[config.mk]
export PLATFORM = ihp-sg13g2
export DESIGN_NAME = ssd_scan_ctrl
export DESIGN_NICKNAME = d
export VERILOG_FILES = /design/src/rtl/ssd_scan_ctrl.sv
export SDC_FILE = /design/constraint.sdc
export NUM_CORES = 1
export LEC_CHECK = 0
export ABC_AREA = 1
export BUFFER_PORTS_ARGS = -buffer_cell sg13g2_buf_2
export CORE_UTILIZATION = 45
export CTS_CLUSTER_DIAMETER = 100
export CTS_CLUSTER_SIZE = 7
export DETAILED_ROUTE_END_ITERATION = 16
export HOLD_SLACK_MARGIN = 0.06
export PLACE_DENSITY = 0.76
export SKIP_CTS_REPAIR_TIMING = 1
export SLEW_MARGIN = 20
export SYNTH_ARGS = -nofsm -noshare
export SYNTH_HDL_FRONTEND = slang
export SYNTH_SLANG_ARGS = --single-unit
export TNS_END_PERCENT = 20
[constraint.sdc]
create_clock -name clk -period 3.4 [get_ports clk]
set_input_delay 0.34 -clock clk [delete_from_list [all_inputs] [get_ports clk]]
set_output_delay 0.34 -clock clk [all_outputs]
set_load 0.03 [all_outputs]
[src/rtl/ssd_scan_ctrl.sv]
// Multiplexed seven-segment scanner fed by a sequential double-dabble BCD converter.
// Optional leading-zero blanking is enabled by defining SSD_LZB_EN.
module ssd_scan_ctrl #(
    parameter int DIGITS      = 4,
    parameter int DATA_W      = 13,
    parameter int REFRESH_DIV = 100000
) (
    input  logic              clk,
    input  logic              rst,
    input  logic [DATA_W-1:0] value,
    input  logic              load,
    output logic              busy,
    output logic              ovf,
    output logic [DIGITS-1:0] Anode,
    output logic [6:0]        LED_out
);

    // One spare BCD digit above the display width always exists, so the
    // overflow test is a plain OR over the surplus digits.
    localparam int MIN_BD = (DATA_W + 2) / 3;
    localparam int BD     = ((MIN_BD > DIGITS) ? MIN_BD : DIGITS) + 1;
    localparam int BW     = BD * 4;
    localparam int DW     = DIGITS * 4;
    localparam int CW     = $clog2(DATA_W);
    localparam int RW     = $clog2(REFRESH_DIV);
    localparam int IW     = $clog2(DIGITS);

    localparam logic [6:0] SEG_ZERO = 7'b0000001;
    localparam logic [6:0] SEG_DASH = 7'b1111110;
`ifdef SSD_LZB_EN
    localparam logic [6:0] SEG_BLANK = 7'b1111111;
`endif

    typedef enum logic {
        IDLE,
        CONVERT
    } state_t;

    state_t            state_q;
    state_t            state_d;
    logic [DATA_W-1:0] bin_q;
    logic [DATA_W-1:0] bin_d;
    logic [BW-1:0]     work_q;
    logic [BW-1:0]     work_d;
    logic [BW-1:0]     adj;
    logic [BW-1:0]     shifted;
    logic [CW-1:0]     cnt_q;
    logic [CW-1:0]     cnt_d;
    logic [DW-1:0]     disp_q;
    logic [DW-1:0]     disp_d;
    logic              ovf_q;
    logic              ovf_d;
    logic [RW-1:0]     rcnt_q;
    logic [RW-1:0]     rcnt_d;
    logic [IW-1:0]     idx_q;
    logic [IW-1:0]     idx_d;
    logic [DIGITS-1:0] anode_d;
    logic [3:0]        digit;
    logic [6:0]        seg_d;

    function automatic logic [6:0] seg7(input logic [3:0] d);
        logic [6:0] s;
        case (d)
            4'd0:    s = 7'b0000001;
            4'd1:    s = 7'b1001111;
            4'd2:    s = 7'b0010010;
            4'd3:    s = 7'b0000110;
            4'd4:    s = 7'b1001100;
            4'd5:    s = 7'b0100100;
            4'd6:    s = 7'b0100000;
            4'd7:    s = 7'b0001111;
            4'd8:    s = 7'b0000000;
            4'd9:    s = 7'b0000100;
            default: s = 7'b1111111;
        endcase
        return s;
    endfunction

    // One double-dabble step: add 3 to every digit >= 5, then shift in a bit.
    always_comb begin
        adj = work_q;
        for (int i = 0; i < BD; i++) begin
            if (work_q[i*4 +: 4] > 4'd4) begin
                adj[i*4 +: 4] = work_q[i*4 +: 4] + 4'd3;
            end
        end
        shifted = BW'({adj, bin_q[DATA_W-1]});
    end

    always_comb begin
        state_d = state_q;
        bin_d   = bin_q;
        work_d  = work_q;
        cnt_d   = cnt_q;
        disp_d  = disp_q;
        ovf_d   = ovf_q;
        unique case (state_q)
            IDLE: begin
                if (load) begin
                    state_d = CONVERT;
                    bin_d   = value;
                    work_d  = '0;
                    cnt_d   = '0;
                end
            end
            CONVERT: begin
                bin_d  = bin_q << 1;
                work_d = shifted;
                cnt_d  = cnt_q + CW'(1);
                if (cnt_q == CW'(DATA_W - 1)) begin
                    state_d = IDLE;
                    disp_d  = shifted[DW-1:0];
                    ovf_d   = |shifted[BW-1:DW];
                end
            end
            default: begin
                state_d = IDLE;
            end
        endcase
    end

    // Segments are decoded from next-cycle index and display so that anode,
    // digit and result all switch together on one edge.
    always_comb begin
        rcnt_d = rcnt_q + RW'(1);
        idx_d  = idx_q;
        if (rcnt_q == RW'(REFRESH_DIV - 1)) begin
            rcnt_d = '0;
            if (idx_q == IW'(DIGITS - 1)) begin
                idx_d = '0;
            end else begin
                idx_d = idx_q + IW'(1);
            end
        end
        anode_d = ~(DIGITS'(1) << idx_d);
        digit   = disp_d[idx_d*4 +: 4];
    end

`ifdef SSD_LZB_EN
    logic [DIGITS-1:0] blank;
    logic              lz_run;

    always_comb begin
        blank  = '0;
        lz_run = 1'b1;
        for (int i = DIGITS - 1; i > 0; i--) begin
            lz_run   = lz_run && (disp_d[i*4 +: 4] == 4'd0);
            blank[i] = lz_run && !ovf_d;
        end
    end
`endif

    always_comb begin
        seg_d = seg7(digit);
`ifdef SSD_LZB_EN
        if (blank[idx_d]) begin
            seg_d = SEG_BLANK;
        end
`endif
        if (ovf_d) begin
            seg_d = SEG_DASH;
        end
    end

    always_ff @(posedge clk or negedge rst) begin
        if (!rst) begin
            state_q <= IDLE;
            bin_q   <= '0;
            work_q  <= '0;
            cnt_q   <= '0;
            disp_q  <= '0;
            ovf_q   <= 1'b0;
            rcnt_q  <= '0;
            idx_q   <= '0;
            Anode   <= ~DIGITS'(1);
            LED_out <= SEG_ZERO;
        end else begin
            state_q <= state_d;
            bin_q   <= bin_d;
            work_q  <= work_d;
            cnt_q   <= cnt_d;
            disp_q  <= disp_d;
            ovf_q   <= ovf_d;
            rcnt_q  <= rcnt_d;
            idx_q   <= idx_d;
            Anode   <= anode_d;
            LED_out <= seg_d;
        end
    end

    assign busy = (state_q == CONVERT);
    assign ovf  = ovf_q;

endmodule

* Yosys cells after proc, flatten, opt, wreduce, memory -nomap -nowiden *
Memories as Yosys holds them, arrays and structs flattened.
Index checks and enable logic that the tools add are counted.

cells by class
  add/subtract/negate cells = 9
  $mul = 0
  divide/modulo/power cells = 0
  order comparisons = 6
  equal/unequal tests = 4
  shift operators = 2
  multiplexer cells = 23
  bitwise operators = 2
  reduce and logical (&&, ||, !) cells = 1

operator list
  kind                                                                   count
  24-bit case mux with 2 select lines                                    1
  16-bit two-way mux                                                     2
  13-bit case mux with 2 select lines                                    1
  4-bit by 3-bit > comparator with 1-bit output (second input constant)  6
  24-bit two-way mux                                                     1
  4-bit two-way mux                                                      6
  4-bit by 2-bit adder with 4-bit output (second input constant)         5
  17-bit by 1-bit adder with 17-bit output (second input constant)       1
  17-bit == test (second input constant)                                 1
  17-bit two-way mux                                                     1
  16-bit by 5-bit indexed part select with 4-bit output                  1
  13-bit two-way mux                                                     1
  4-bit case mux with 2 select lines                                     1
  8-bit OR reduction                                                     1
  7-bit two-way mux                                                      1
  4-bit by 1-bit adder with 4-bit output (second input constant)         1
  4-bit == test (second input constant)                                  1
  1-bit two-way mux                                                      4
  2-bit two-way mux                                                      2
  4-bit NOT                                                              1
  1-bit by 2-bit left shift with 4-bit output (first input constant)     1
  3-bit by 2-bit adder with 3-bit output (second input constant)         1
  3-bit two-way mux                                                      1
  2-bit by 1-bit adder with 2-bit output (second input constant)         1
  4 further kinds                                                        4

word-level totals
  bits in registers = 89
  bits in latches = 0
  bits in writable memories = 0
  memory bits (read-only) = 112
  output and inout port bits = 13
  logic and storage cells = 58
  memories kept = 1

memories
  memory           words  width  rd ports  clocked after Yosys merged registers in  write ports  line  source
  (no name shown)  16     7      1         0                                        0            63    case (d)

* Longest topological paths before layout *
Gate-level depths: netlist (run 1).
An unclocked memory read counts as a cell.

  word-level depth = 7
  mapped depth = 17

* Worst setup path before layout (run 1) *
OpenSTA, ideal clock, no wires.

  path type = register -> register
  from = register state_q, in the netlist busy
  to = register LED_out[3]
  arrival time = 1490 ps
  required time = 3273 ps
  slack = 1784 ps
  stages on the path, launching flop included = 10
  path buffers = 2
  path through = dfrbpq_1 > buf_2 > nand3_1 > nor2_2 > buf_1 > mux2_1 > a22oi_1 > nand3_1 > a21oi_2 > nand3_1

on the way
  cells in the longest elaborated chain, start to end = 4
  elaborated cells between the ends (all ways) = 5
  those cells by class = 1 x shift; 3 x mux; 1 x memory

ends and longest elaborated chain
  element                                                line  source
  start: declaration                                     39    state_t state_q;
  start signal: assignment                               178   state_q <= state_d;
  16-bit two-way mux                                     97    unique case (state_q)
  net disp_d[15]                                         50    logic [DW-1:0] disp_d;
  16-bit by 5-bit indexed part select with 4-bit output  136   digit = disp_d[idx_d*4 +: 4];
  memory 16 x 7 bit                                      n/a
  7-bit two-way mux                                      160   if (ovf_d) begin
  net seg_d[3]                                           59    logic [6:0] seg_d;
  end signal: assignment                                 187   LED_out <= seg_d;
  end: declaration                                       15    output logic [6:0] LED_out

The timed path passes the listed nets, and every way through them passes these cells.
A chain may end at the register's enable or synchronous reset.

* Final worst setup path (run 1) *
Same ends and word-level chain as after synthesis.

==> impl_metrics.json, run 1 <==
{
  "totalPowerFinal_mw": 3.53,
  "insertion_delay_ps": 330,
  "p_int_mw": 2.58,
  "grt_pass1_vias": 3358,
  "pwr_density_cell_nw_per_um2": 420,
  "tritoncts": "done",
  "crit_type": "register to register",
  "synth_compound_area_frac": 0.115,
  "wl_per_cell_um": 22.1,
  "drive_gt1_frac": 0.125,
  "slew_violations": 0,
  "fanout_violations": 1,
  "wirelength_um": 11900,
  "violations": "fanout limit",
  "synth_warnings": 1,
  "syn_inst": 469,
  "syn_area_sq_um": 7610,
  "rsz0062_at_grt": "no",
  "synth_comb_area_leader": "simple AND/OR/NAND/NOR gates",
  "period_share": 0.531,
  "swShare": 0.268,
  "netSwitchingPower_mw": 0.946,
  "clock_sinks": 89,
  "clock_path_buffers": 2,
  "maxCapViolCount": 0,
  "irDropWorstVdd_v": 0.00631,
  "ys_ff_latch": 89,
  "synth_flop_cell": "dfrbpq_1",
  "drtIter0Drc": 118,
  "leakage_nw": 562,
  "viasPerCell": 6.13,
  "fmax_ghz": 0.554,
  "holdCritPathClass": "input port to register",
  "yosys.area_share.simple": 0.197,
  "pwr-share-seq": 0.574,
  "area_growth_pct": 10.4,
  "via_count": 3299,
  "power_frac_clock": 0.177,
  "synth_xor_xnor_area_share": 0.0401,
  "finalNetCount": 549,
  "crit_fanout": 8,
  "status": "finished with violations",
  "antennaDiodeCount": 0,
  "hold_viol": 0,
  "synth.yosys.seq_area_share": 0.573,
  "multi_input_area_sq_um": 2750,
  "combPwrFrac": 0.250,
  "cp.required_ps": 3610,
  "rows": 34,
  "worstMarginPinSlew_ps": 268,
  "dp_slack_ps": 1610,
  "path_clk_slew_ps": 30,
  "die_y_um": 165,
  "synth.area.mux_share": 0.00954,
  "ff_latch_area_sq_um": 4360,
  "setup_viol": 0,
  "syn-num-nets": 485,
  "relSlewSlack": 0.893,
  "synth_cell_types": 27,
  "worst_setup_path_start_kind": "register",
  "post-route-util": 0.504,
  "synth_top_cell_by_area": "dfrbpq_1",
  "setup_tns_ps": 0,
  "worstPathArrival_ps": 2010,
  "grt_max_degree": 17,
  "core_sq_um": 16700,
  "ys_top_cells_by_area": "dfrbpq_1 57%, nand2_1 7.8%, o21ai_1 6.7%, inv_1 5.2%, xnor2_1 3.4%",
  "synth_top_area_share": 0.573,
  "nFillCells": 938,
  "syn_area_per_cell_sq_um": 16.2,
  "antenna_found_initial": 0,
  "htreeDepth": 4,
  "start_util": 0.457,
  "pin_count": 29,
  "place_hpwl_um": 9170,
  "ant_nets": 0,
  "gp_congestion": 0.453,
  "end_kind": "register",
  "tap_cells": 0,
  "drcViolationCount": 0,
  "worst_slack_ps": 1590,
  "design.die.area_sq_um": 27200,
  "drt_pass1_iterations": 4,
  "timing.hold.ws_ps": 178,
  "grt_pass1_wl_um": 19900,
  "port-buffer-count": 28,
  "finClkSkew_ps": 6.32,
  "grt_remaining_overflow": 0,
  "post-route-min-period_ps": 1810,
  "fp.dieW_um": 165,
  "numCtsBuffers": 17,
  "gr-usage-all-layers": 0.0641,
  "root_buffer": "buf_4"
}
## cell usage after synthesis (3+ instances only)
master and n:
dfrbpq_1 89, nand2_1 82, inv_1 73, o21ai_1 56, nor2_1 30, nand3_1 19
xnor2_1 18, a21oi_1 17, a22oi_1 16, buf_1 8, nand2_2 8, nor2_2 7
nor2b_1 7, nor3_1 7, nand2b_1 6, mux2_1 4, nand4_1 4, nor3_2 4
xor2_1 3
## power groups by stage
stage,logic [mW],registers [mW],clock network [mW]
floorplan,0.625,2.03,0
global placement,0.831,2.03,0
detailed placement,0.871,2.04,0
CTS,0.880,2.02,0.639
global route,1.00,2.05,0.676
finish,0.880,2.02,0.623
## final timing paths
kind | from | to | slack (ps) | depth (start not counted)
worst max-delay path | busy$_DFF_PN0_ | LED_out[3]$_DFF_PN0_ | 1590 | 11
worst min-delay path | value[0] | bin_q[0]$_DFFE_PN0P_ | 180 | 3
worst max register to register | busy$_DFF_PN0_ | LED_out[3]$_DFF_PN0_ | 1590 | 11
worst min register to register | rcnt_q[0]$_DFF_PN0_ | rcnt_q[0]$_DFF_PN0_ | 280 | 1
max in group asynchronous | rst | bin_q[0]$_DFFE_PN0P_ | 2250 | 5
min in group asynchronous | rst | rcnt_q[8]$_DFF_PN0_ | 220 | 1
## state kept, by name, indices dropped and copies added (netlist names)
name and flops:
work_q 24, rcnt_q 17, disp_q 16, bin_q 13, LED_out 7, Anode 4
cnt_q 4, idx_q 2, busy 1, ovf 1
## routing by layer
metal,track usage,wire length [um]
Metal5,0,0
Metal4,0.000846,425
Metal3,0.0914,4680
Metal2,0.173,6800
## worst max-delay path, stage by stage (launching register included)
cell,delay [ps]
dfrbpq_1,250
nand3_1,110
nor2_2,70
buf_1,170
buf_1,170
buf_1,180
o21ai_1,100
nor2b_1,90
nor3_2,170
nand2_2,120
a21oi_2,140
nand3_1,100
## stage by stage
stage,area [sq um],std cells
after floorplan,7610,469
after global placement,7970,514
after detailed placement,7970,514
after CTS,8400,538
after global routing,8400,538
final,8400,538
## cell usage in the layout (no fill, tap or decap)
cell,Yosys,layout
o21ai_1,56,56
dfrbpq_1,89,89
xnor2_1,18,18
nand2b_1,6,6
a21oi_2,1,1
inv_2,1,1
nand4_1,4,4
nor4_1,2,2
nor3_1,7,7
nor3_2,4,4
nor2_2,7,7
a22oi_1,16,16
nor2_1,30,30
inv_1,73,80
mux2_1,4,4
xor2_1,3,3
buf_2,1,28
buf_8,1,16
nand3_1,19,19
nor2b_2,1,1
nand2_1,82,82
a21oi_1,17,17
nand2_2,8,8
a21o_1,2,2
buf_4,0,1
nor2b_1,7,7
buf_1,8,27
and3_1,2,2
## kinds of logic after synthesis
| logic type | Yosys count |
|---|---|
| mux | 4 |
| buf+inv | 84 |
| simple gates | 179 |
| compound gates | 92 |
| flops | 89 |
| xor+xnor | 21 |
## cell type report
| class | instances | share of cell area |
|---|---|---|
| flip-flops and latches | 89 | 0.519 |
| multi-input cells | 296 | 0.328 |
| clock inverters | 7 | 0.00454 |
| repair buffers | 55 | 0.0536 |
| clock buffers | 17 | 0.0467 |
| inverters | 74 | 0.0482 |
No activity file was read; power rests on OpenSTA's default activity.
==> run 2: changes to the inputs <==
--- a/config.mk
+++ b/config.mk
@@ -5,14 +5,14 @@
 export SDC_FILE = /design/constraint.sdc
 export NUM_CORES = 1
 export LEC_CHECK = 0
-export ABC_AREA = 1
+export ABC_AREA = 0
 export BUFFER_PORTS_ARGS = -buffer_cell sg13g2_buf_2
 export CORE_UTILIZATION = 45
 export CTS_CLUSTER_DIAMETER = 100
 export CTS_CLUSTER_SIZE = 7
 export DETAILED_ROUTE_END_ITERATION = 16
 export HOLD_SLACK_MARGIN = 0.06
-export PLACE_DENSITY = 0.76
+export PLACE_DENSITY = 0.78
 export SKIP_CTS_REPAIR_TIMING = 1
 export SLEW_MARGIN = 20
 export SYNTH_ARGS = -nofsm -noshare
==> constraint.sdc (replaced) <==
create_clock -name clk -period 1.55 [get_ports clk]
set_input_delay 0.155 -clock clk [delete_from_list [all_inputs] [get_ports clk]]
set_output_delay 0.155 -clock clk [all_outputs]
set_load 0.03 [all_outputs]
==> run 2 against run 1 <==
Compared with the run above:
- the run ends with fanout limit, setup timing unresolved
- first-iteration DRC count is 66% higher
- wire length increased by 26%
- maximum frequency up 15%
- hold slack lost 100 ps
- sequential power grew 120%
- largest cell class unchanged
==> impl_metrics.json, run 2 <==
{
  "syn_area_sq_um": 8940,
  "cp_common_cell": "mux2_1",
  "worstPathArrival_ps": 1750,
  "grt_max_degree": 17,
  "finalNetCount": 659,
  "crit_type": "register to register",
  "ant_nets": 0,
  "rows": 36,
  "fmax_ghz": 0.638,
  "reg_top3": "work_q: 24 flops, rcnt_q: 17 flops, disp_q: 16 flops",
  "status": "finished with violations",
  "drcViolationCount": 0,
  "slowest_delay_ps": 210,
  "worstMarginPinSlew_ps": 254,
  "post-route-min-period_ps": 1570,
  "port-buffer-count": 28,
  "holdCritPathClass": "input port to register",
  "syn_inst": 537,
  "violations": "fanout limit, setup timing",
  "hold_viol": 0,
  "synth_warnings": 1,
  "maxCapViolCount": 0,
  "irDropWorstVdd_v": 0.0142,
  "drt_pass1_iterations": 4,
  "path_clk_slew_ps": 30,
  "largest_register_ff_count": 24,
  "synth_top_cell_by_area": "dfrbpq_1",
  "period_share": 1.01,
  "via_count": 3976,
  "antennaDiodeCount": 0,
  "htreeDepth": 4,
  "rsz0062_at_grt": "yes",
  "slew_violations": 0,
  "fp.dieW_um": 176,
  "wl_per_cell_um": 22.8,
  "synth_cell_types": 36,
  "worst_setup_path_start_kind": "register",
  "ys_ff_latch": 89,
  "grt_remaining_overflow": 0,
  "design.die.area_sq_um": 31000,
  "busiest_layer": "Metal2",
  "leakage_nw": 615,
  "viasPerCell": 6.06,
  "antenna_found_initial": 0,
  "dpl.cell_count": 616,
  "global_route.usage.metal4": 0.00262,
  "area_growth_pct": 17.3,
  "crit_fanout": 6,
  "cp.required_ps": 1730,
  "worst_slack_ps": -16.3,
  "start_util": 0.467,
  "path_cells": "nand2b_2 -> nor3_2 -> buf_8 -> mux2_1 -> nand3_1 -> and4_1 -> and3_2 -> mux2_1 -> nand3b_1",
  "syn_area_per_cell_sq_um": 16.6,
  "fanout_violations": 1,
  "tap_cells": 0,
  "grtUsagemetal2": 0.174,
  "stdcell_count": 656,
  "insertion_delay_ps": 300,
  "synth_common_cells": "89 x dfrbpq_1, 60 x o21ai_1, 59 x nand2_1",
  "synth.yosys.seq_area_share": 0.488,
  "layout_commonest_cell": "buf_1",
  "synth_flop_cell": "dfrbpq_1",
  "finClkSkew_ps": 16.2,
  "grt_pass1_vias": 3950,
  "wirelength_um": 15000,
  "syn-num-nets": 553,
  "grt_util_metal3": 0.0972,
  "synth.most_common_cell": "dfrbpq_1",
  "crit_path_top_delay_cell": "and4_1",
  "place_hpwl_um": 10900,
  "clock_sinks": 89,
  "gp_congestion": 0.461,
  "pin_count": 29,
  "synth_top_area_share": 0.488,
  "nFillCells": 1006,
  "mostFrequentLayoutCells": "99 x buf_1, 88 x dfrbpq_1, 60 x o21ai_1",
  "tritoncts": "done",
  "gr-usage-all-layers": 0.0663,
  "die_y_um": 176,
  "numCtsBuffers": 17,
  "setup_viol": 2,
  "drtIter0Drc": 196,
  "regMostFlops": "work_q",
  "ys_top_cells_by_area": "dfrbpq_1 49%, o21ai_1 6.1%, nand2_1 4.8%, mux2_1 4.7%, xnor2_1 3.1%",
  "setup_tns_ps": -19.1,
  "root_buffer": "buf_8",
  "grt_pass1_wl_um": 24100,
  "pwr_density_cell_nw_per_um2": 893,
  "relSlewSlack": 0.899,
  "core_sq_um": 19100,
  "drive_gt1_frac": 0.120,
  "end_kind": "register",
  "clock_path_buffers": 2
}
## run 2: cell types whose count changed after synthesis, moves of 7 or more
cell,change
nor2b_1,+12
nor2_2,-7
nand2b_1,+19
nand2_1,-23
inv_1,-43
mux2_1,+19
a21o_1,+7
buf_8,+7
buf_1,+19
nand2_2,-7
a21oi_1,+10
## run 2: worst paths after layout
kind                                      startpoint                    end  slack [ps]  cells past startpoint
worst max-delay path            cnt_q[0]$_DFFE_PN0P_   LED_out[3]$_DFF_PN0_         -20                      9
worst min-delay path                        value[6]   bin_q[6]$_DFFE_PN0P_          80                      3
worst max register to register  cnt_q[0]$_DFFE_PN0P_   LED_out[3]$_DFF_PN0_         -20                      9
worst min register to register  bin_q[9]$_DFFE_PN0P_  bin_q[10]$_DFFE_PN0P_         280                      2
max in group asynchronous                        rst    disp_q[5]$_DFF_PN0_         870                      3
min in group asynchronous                        rst   bin_q[8]$_DFFE_PN0P_          90                      1
## run 2: layout make-up
class / instances / area (sq um) / area share
clock buffers: 25 / 807 / 0.0770
clock inverters: 7 / 38.1 / 0.00364
inverters: 30 / 163 / 0.0156
multi-input cells: 373 / 3980 / 0.380
flip-flops and latches: 89 / 4360 / 0.416
repair buffers: 132 / 1130 / 0.108
## run 2: report_power, final
group | internal (mW) | switching (mW)
sequential | 4.09 | 0.351
combinational | 1.22 | 1.35
clock | 1.62 | 0.739
total | 6.93 | 2.44
## run 2: routing by layer
| layer | share of wire | vias up | routed length (um) |
|---|---|---|---|
| Metal1 | - | 2117 | - |
| Metal2 | 0.57 | 1757 | 8500 |
| Metal3 | 0.39 | 102 | 5890 |
| Metal4 | 0.039 | 0 | 578 |
| Metal5 | 0 | - | 0 |
## run 2: cells by family (layout without fill, tap and decap cells)
logic type,count (synthesis),after routing,synth area share
AO/OA/AOI/OAI,108,108,0.116
XOR/XNOR,23,23,0.0374
buffers and inverters,75,194,0.0745
flip-flops,89,89,0.488
multiplexers,29,29,0.0702
AND/OR/NAND/NOR,213,213,0.214
## run 2: stage by stage
stage | utilization | total power [mW] | area (sq um) | hold WS (ps) | worst slack (ps)
5_1_grt | 0.548 | 9.82 | 10500 | 64.9 | -113
4_1_cts | 0.536 | 9.31 | 10300 | 17.8 | -144
3_5_place_dp | 0.492 | 6.92 | 9410 | 274 | -130
2_1_floorplan | - | 6.33 | 8940 | 252 | 0.300
6_report | 0.548 | 9.36 | 10500 | 77.4 | -16.3
3_3_place_gp | 0.492 | 6.79 | 9410 | 270 | -28.0
## run 2: critical path, delay by kind of cell, from the launching register on
family | cells | cell delay (ps)
buf+inv | 1 | 140
flops | 1 | 170
mux | 2 | 360
simple gates | 6 | 790
==> run 3: changes to the inputs <==
--- a/config.mk
+++ b/config.mk
@@ -13,7 +13,6 @@
 export DETAILED_ROUTE_END_ITERATION = 16
 export HOLD_SLACK_MARGIN = 0.06
 export PLACE_DENSITY = 0.78
-export SKIP_CTS_REPAIR_TIMING = 1
 export SLEW_MARGIN = 20
 export SYNTH_ARGS = -nofsm -noshare
 export SYNTH_HDL_FRONTEND = slang
==> run 3 against run 2 <==
Compared with the run above:
- the run still ends with fanout limit, setup timing unresolved
- total power about the same
- largest power group unchanged
- global-route usage up 0.061 points
- hold slack about the same
- sequential share of layout area up 0.10 points
- utilization down 0.13 points
- sequential power about the same
==> impl_metrics.json, run 3 (synthesis gave the netlist of run 2 again) <==
{
  "crit_type": "register to register",
  "post-route-min-period_ps": 1610,
  "worstPathArrival_ps": 1790,
  "holdCritPathClass": "input port to register",
  "mostFrequentLayoutCells": "101 x buf_1, 88 x dfrbpq_1, 60 x o21ai_1",
  "pin_count": 29,
  "wirelength_um": 15000,
  "cp.required_ps": 1730,
  "setup_viol": 4,
  "design.die.area_sq_um": 31000,
  "fanout_violations": 1,
  "numCtsBuffers": 17,
  "clock_sinks": 89,
  "dpl.cell_count": 616,
  "path_cells": "nand2b_2 -> nor3_2 -> buf_2 -> buf_2 -> mux2_1 -> mux2_1 -> o21ai_1 -> nand4_1 -> a21oi_1 -> nand2b_1",
  "status": "finished with violations",
  "period_share": 1.04,
  "irDropWorstVdd_v": 0.0151,
  "setup_tns_ps": -136,
  "place_hpwl_um": 10900,
  "htreeDepth": 4,
  "end_kind": "register",
  "antennaDiodeCount": 0,
  "slew_violations": 0,
  "grt_pass1_vias": 3974,
  "stdcell_count": 660,
  "fp.dieW_um": 176,
  "timing.hold.ws_ps": 77.6,
  "wl_metal3_um": 5950,
  "gr-usage-all-layers": 0.0669,
  "largest_register_ff_count": 24,
  "wl_metal2_um": 8510,
  "grt_max_degree": 17,
  "crit_fanout": 3,
  "drtIter0Drc": 222,
  "slowest_delay_ps": 210,
  "root_buffer": "buf_8",
  "start_util": 0.467,
  "wl_per_cell_um": 22.7,
  "viasPerCell": 6.10,
  "tritoncts": "done",
  "relSlewSlack": 0.898,
  "clock_path_buffers": 2,
  "worstMarginPinSlew_ps": 257,
  "grt_pass1_wl_um": 24400,
  "maxCapViolCount": 0,
  "dr_wl_metal4_um": 501,
  "via_count": 4025,
  "pwr_density_cell_nw_per_um2": 895,
  "rows": 36,
  "grt_remaining_overflow": 0,
  "rsz0062_at_grt": "yes",
  "finClkSkew_ps": 12.3,
  "finalNetCount": 663,
  "layout_commonest_cell": "buf_1",
  "violations": "fanout limit, setup timing",
  "fmax_ghz": 0.622,
  "crit_path_top_delay_cell": "nand4_1",
  "worst_slack_ps": -56.7,
  "regMostFlops": "work_q",
  "antenna_found_initial": 0,
  "ant_nets": 0,
  "drive_gt1_frac": 0.114,
  "port-buffer-count": 28,
  "leakage_nw": 618,
  "gp_congestion": 0.461,
  "path_clk_slew_ps": 30,
  "insertion_delay_ps": 300,
  "core_sq_um": 19100,
  "area_growth_pct": 17.0,
  "drt_pass1_iterations": 5,
  "die_y_um": 176,
  "reg_top3": "work_q: 24 flops, rcnt_q: 17 flops, disp_q: 16 flops",
  "worst_setup_path_start_kind": "register",
  "hold_viol": 0,
  "tap_cells": 0,
  "drcViolationCount": 0
}
[run 3: through the flow]
stage	util	setup WS, ps	instance area, sq um	total power [mW]
2_1_floorplan	-	0.300	8940	6.33
3_3_place_gp	0.492	-28.0	9410	6.79
3_5_place_dp	0.492	-130	9410	6.92
4_1_cts	0.542	-0.926	10400	9.34
5_1_grt	0.546	-136	10500	9.83
6_report	0.546	-56.7	10500	9.36
[run 3: final cells by class]
type / instances / area (sq um)
Fill cell: 999 / 8680
Multi-Input combinational cell: 373 / 3940
Sequential cell: 89 / 4360
Clock inverter: 7 / 38.1
Timing Repair Buffer: 136 / 1140
Inverter: 30 / 163
Clock buffer: 25 / 807
[run 3: critical path: cells and delay by family (launching register included)]
kind | cells | cell delay [ps]
AND/OR/NAND/NOR | 4 | 560
multiplexers | 2 | 310
buffers and inverters | 2 | 220
flip-flops | 1 | 170
AO/OA/AOI/OAI | 2 | 240
[run 3: final timing paths]
check	start	end	slack (ps)	cells after the start
setup / recovery	cnt_q[0]$_DFFE_PN0P_	LED_out[1]$_DFF_PN0_	-60	10
hold / removal	value[6]	bin_q[6]$_DFFE_PN0P_	80	3
setup reg to reg	cnt_q[0]$_DFFE_PN0P_	LED_out[1]$_DFF_PN0_	-60	10
hold reg to reg	bin_q[9]$_DFFE_PN0P_	bin_q[10]$_DFFE_PN0P_	280	2
max in group asynchronous	rst	disp_q[5]$_DFF_PN0_	880	3
min in group asynchronous	rst	bin_q[8]$_DFFE_PN0P_	90	1
[run 3: where the power goes]
part	internal (mW)	switching (mW)
Combinational	1.22	1.35
Clock	1.62	0.736
Sequential	4.09	0.348
Total	6.93	2.43
[run 3: what timing repair did]
item                                    4_1_cts  5_1_grt
hold endpoints to repair                      2        1
pin swaps                                    10       15
setup buffers                                 4        5
resized for setup                             7        8
gates cloned                                  0        0
hold buffers                                  2        1
endpoints found under the setup margin        7        8
[run 3: metal layers]
| metal | global-route usage | up-vias | share of wire |
|---|---|---|---|
| Metal5 | 0 | - | 0.00047 |
| Metal4 | 0.00248 | 2 | 0.033 |
| Metal3 | 0.0975 | 115 | 0.40 |
| Metal2 | 0.177 | 1785 | 0.57 |
| Metal1 | - | 2123 | - |
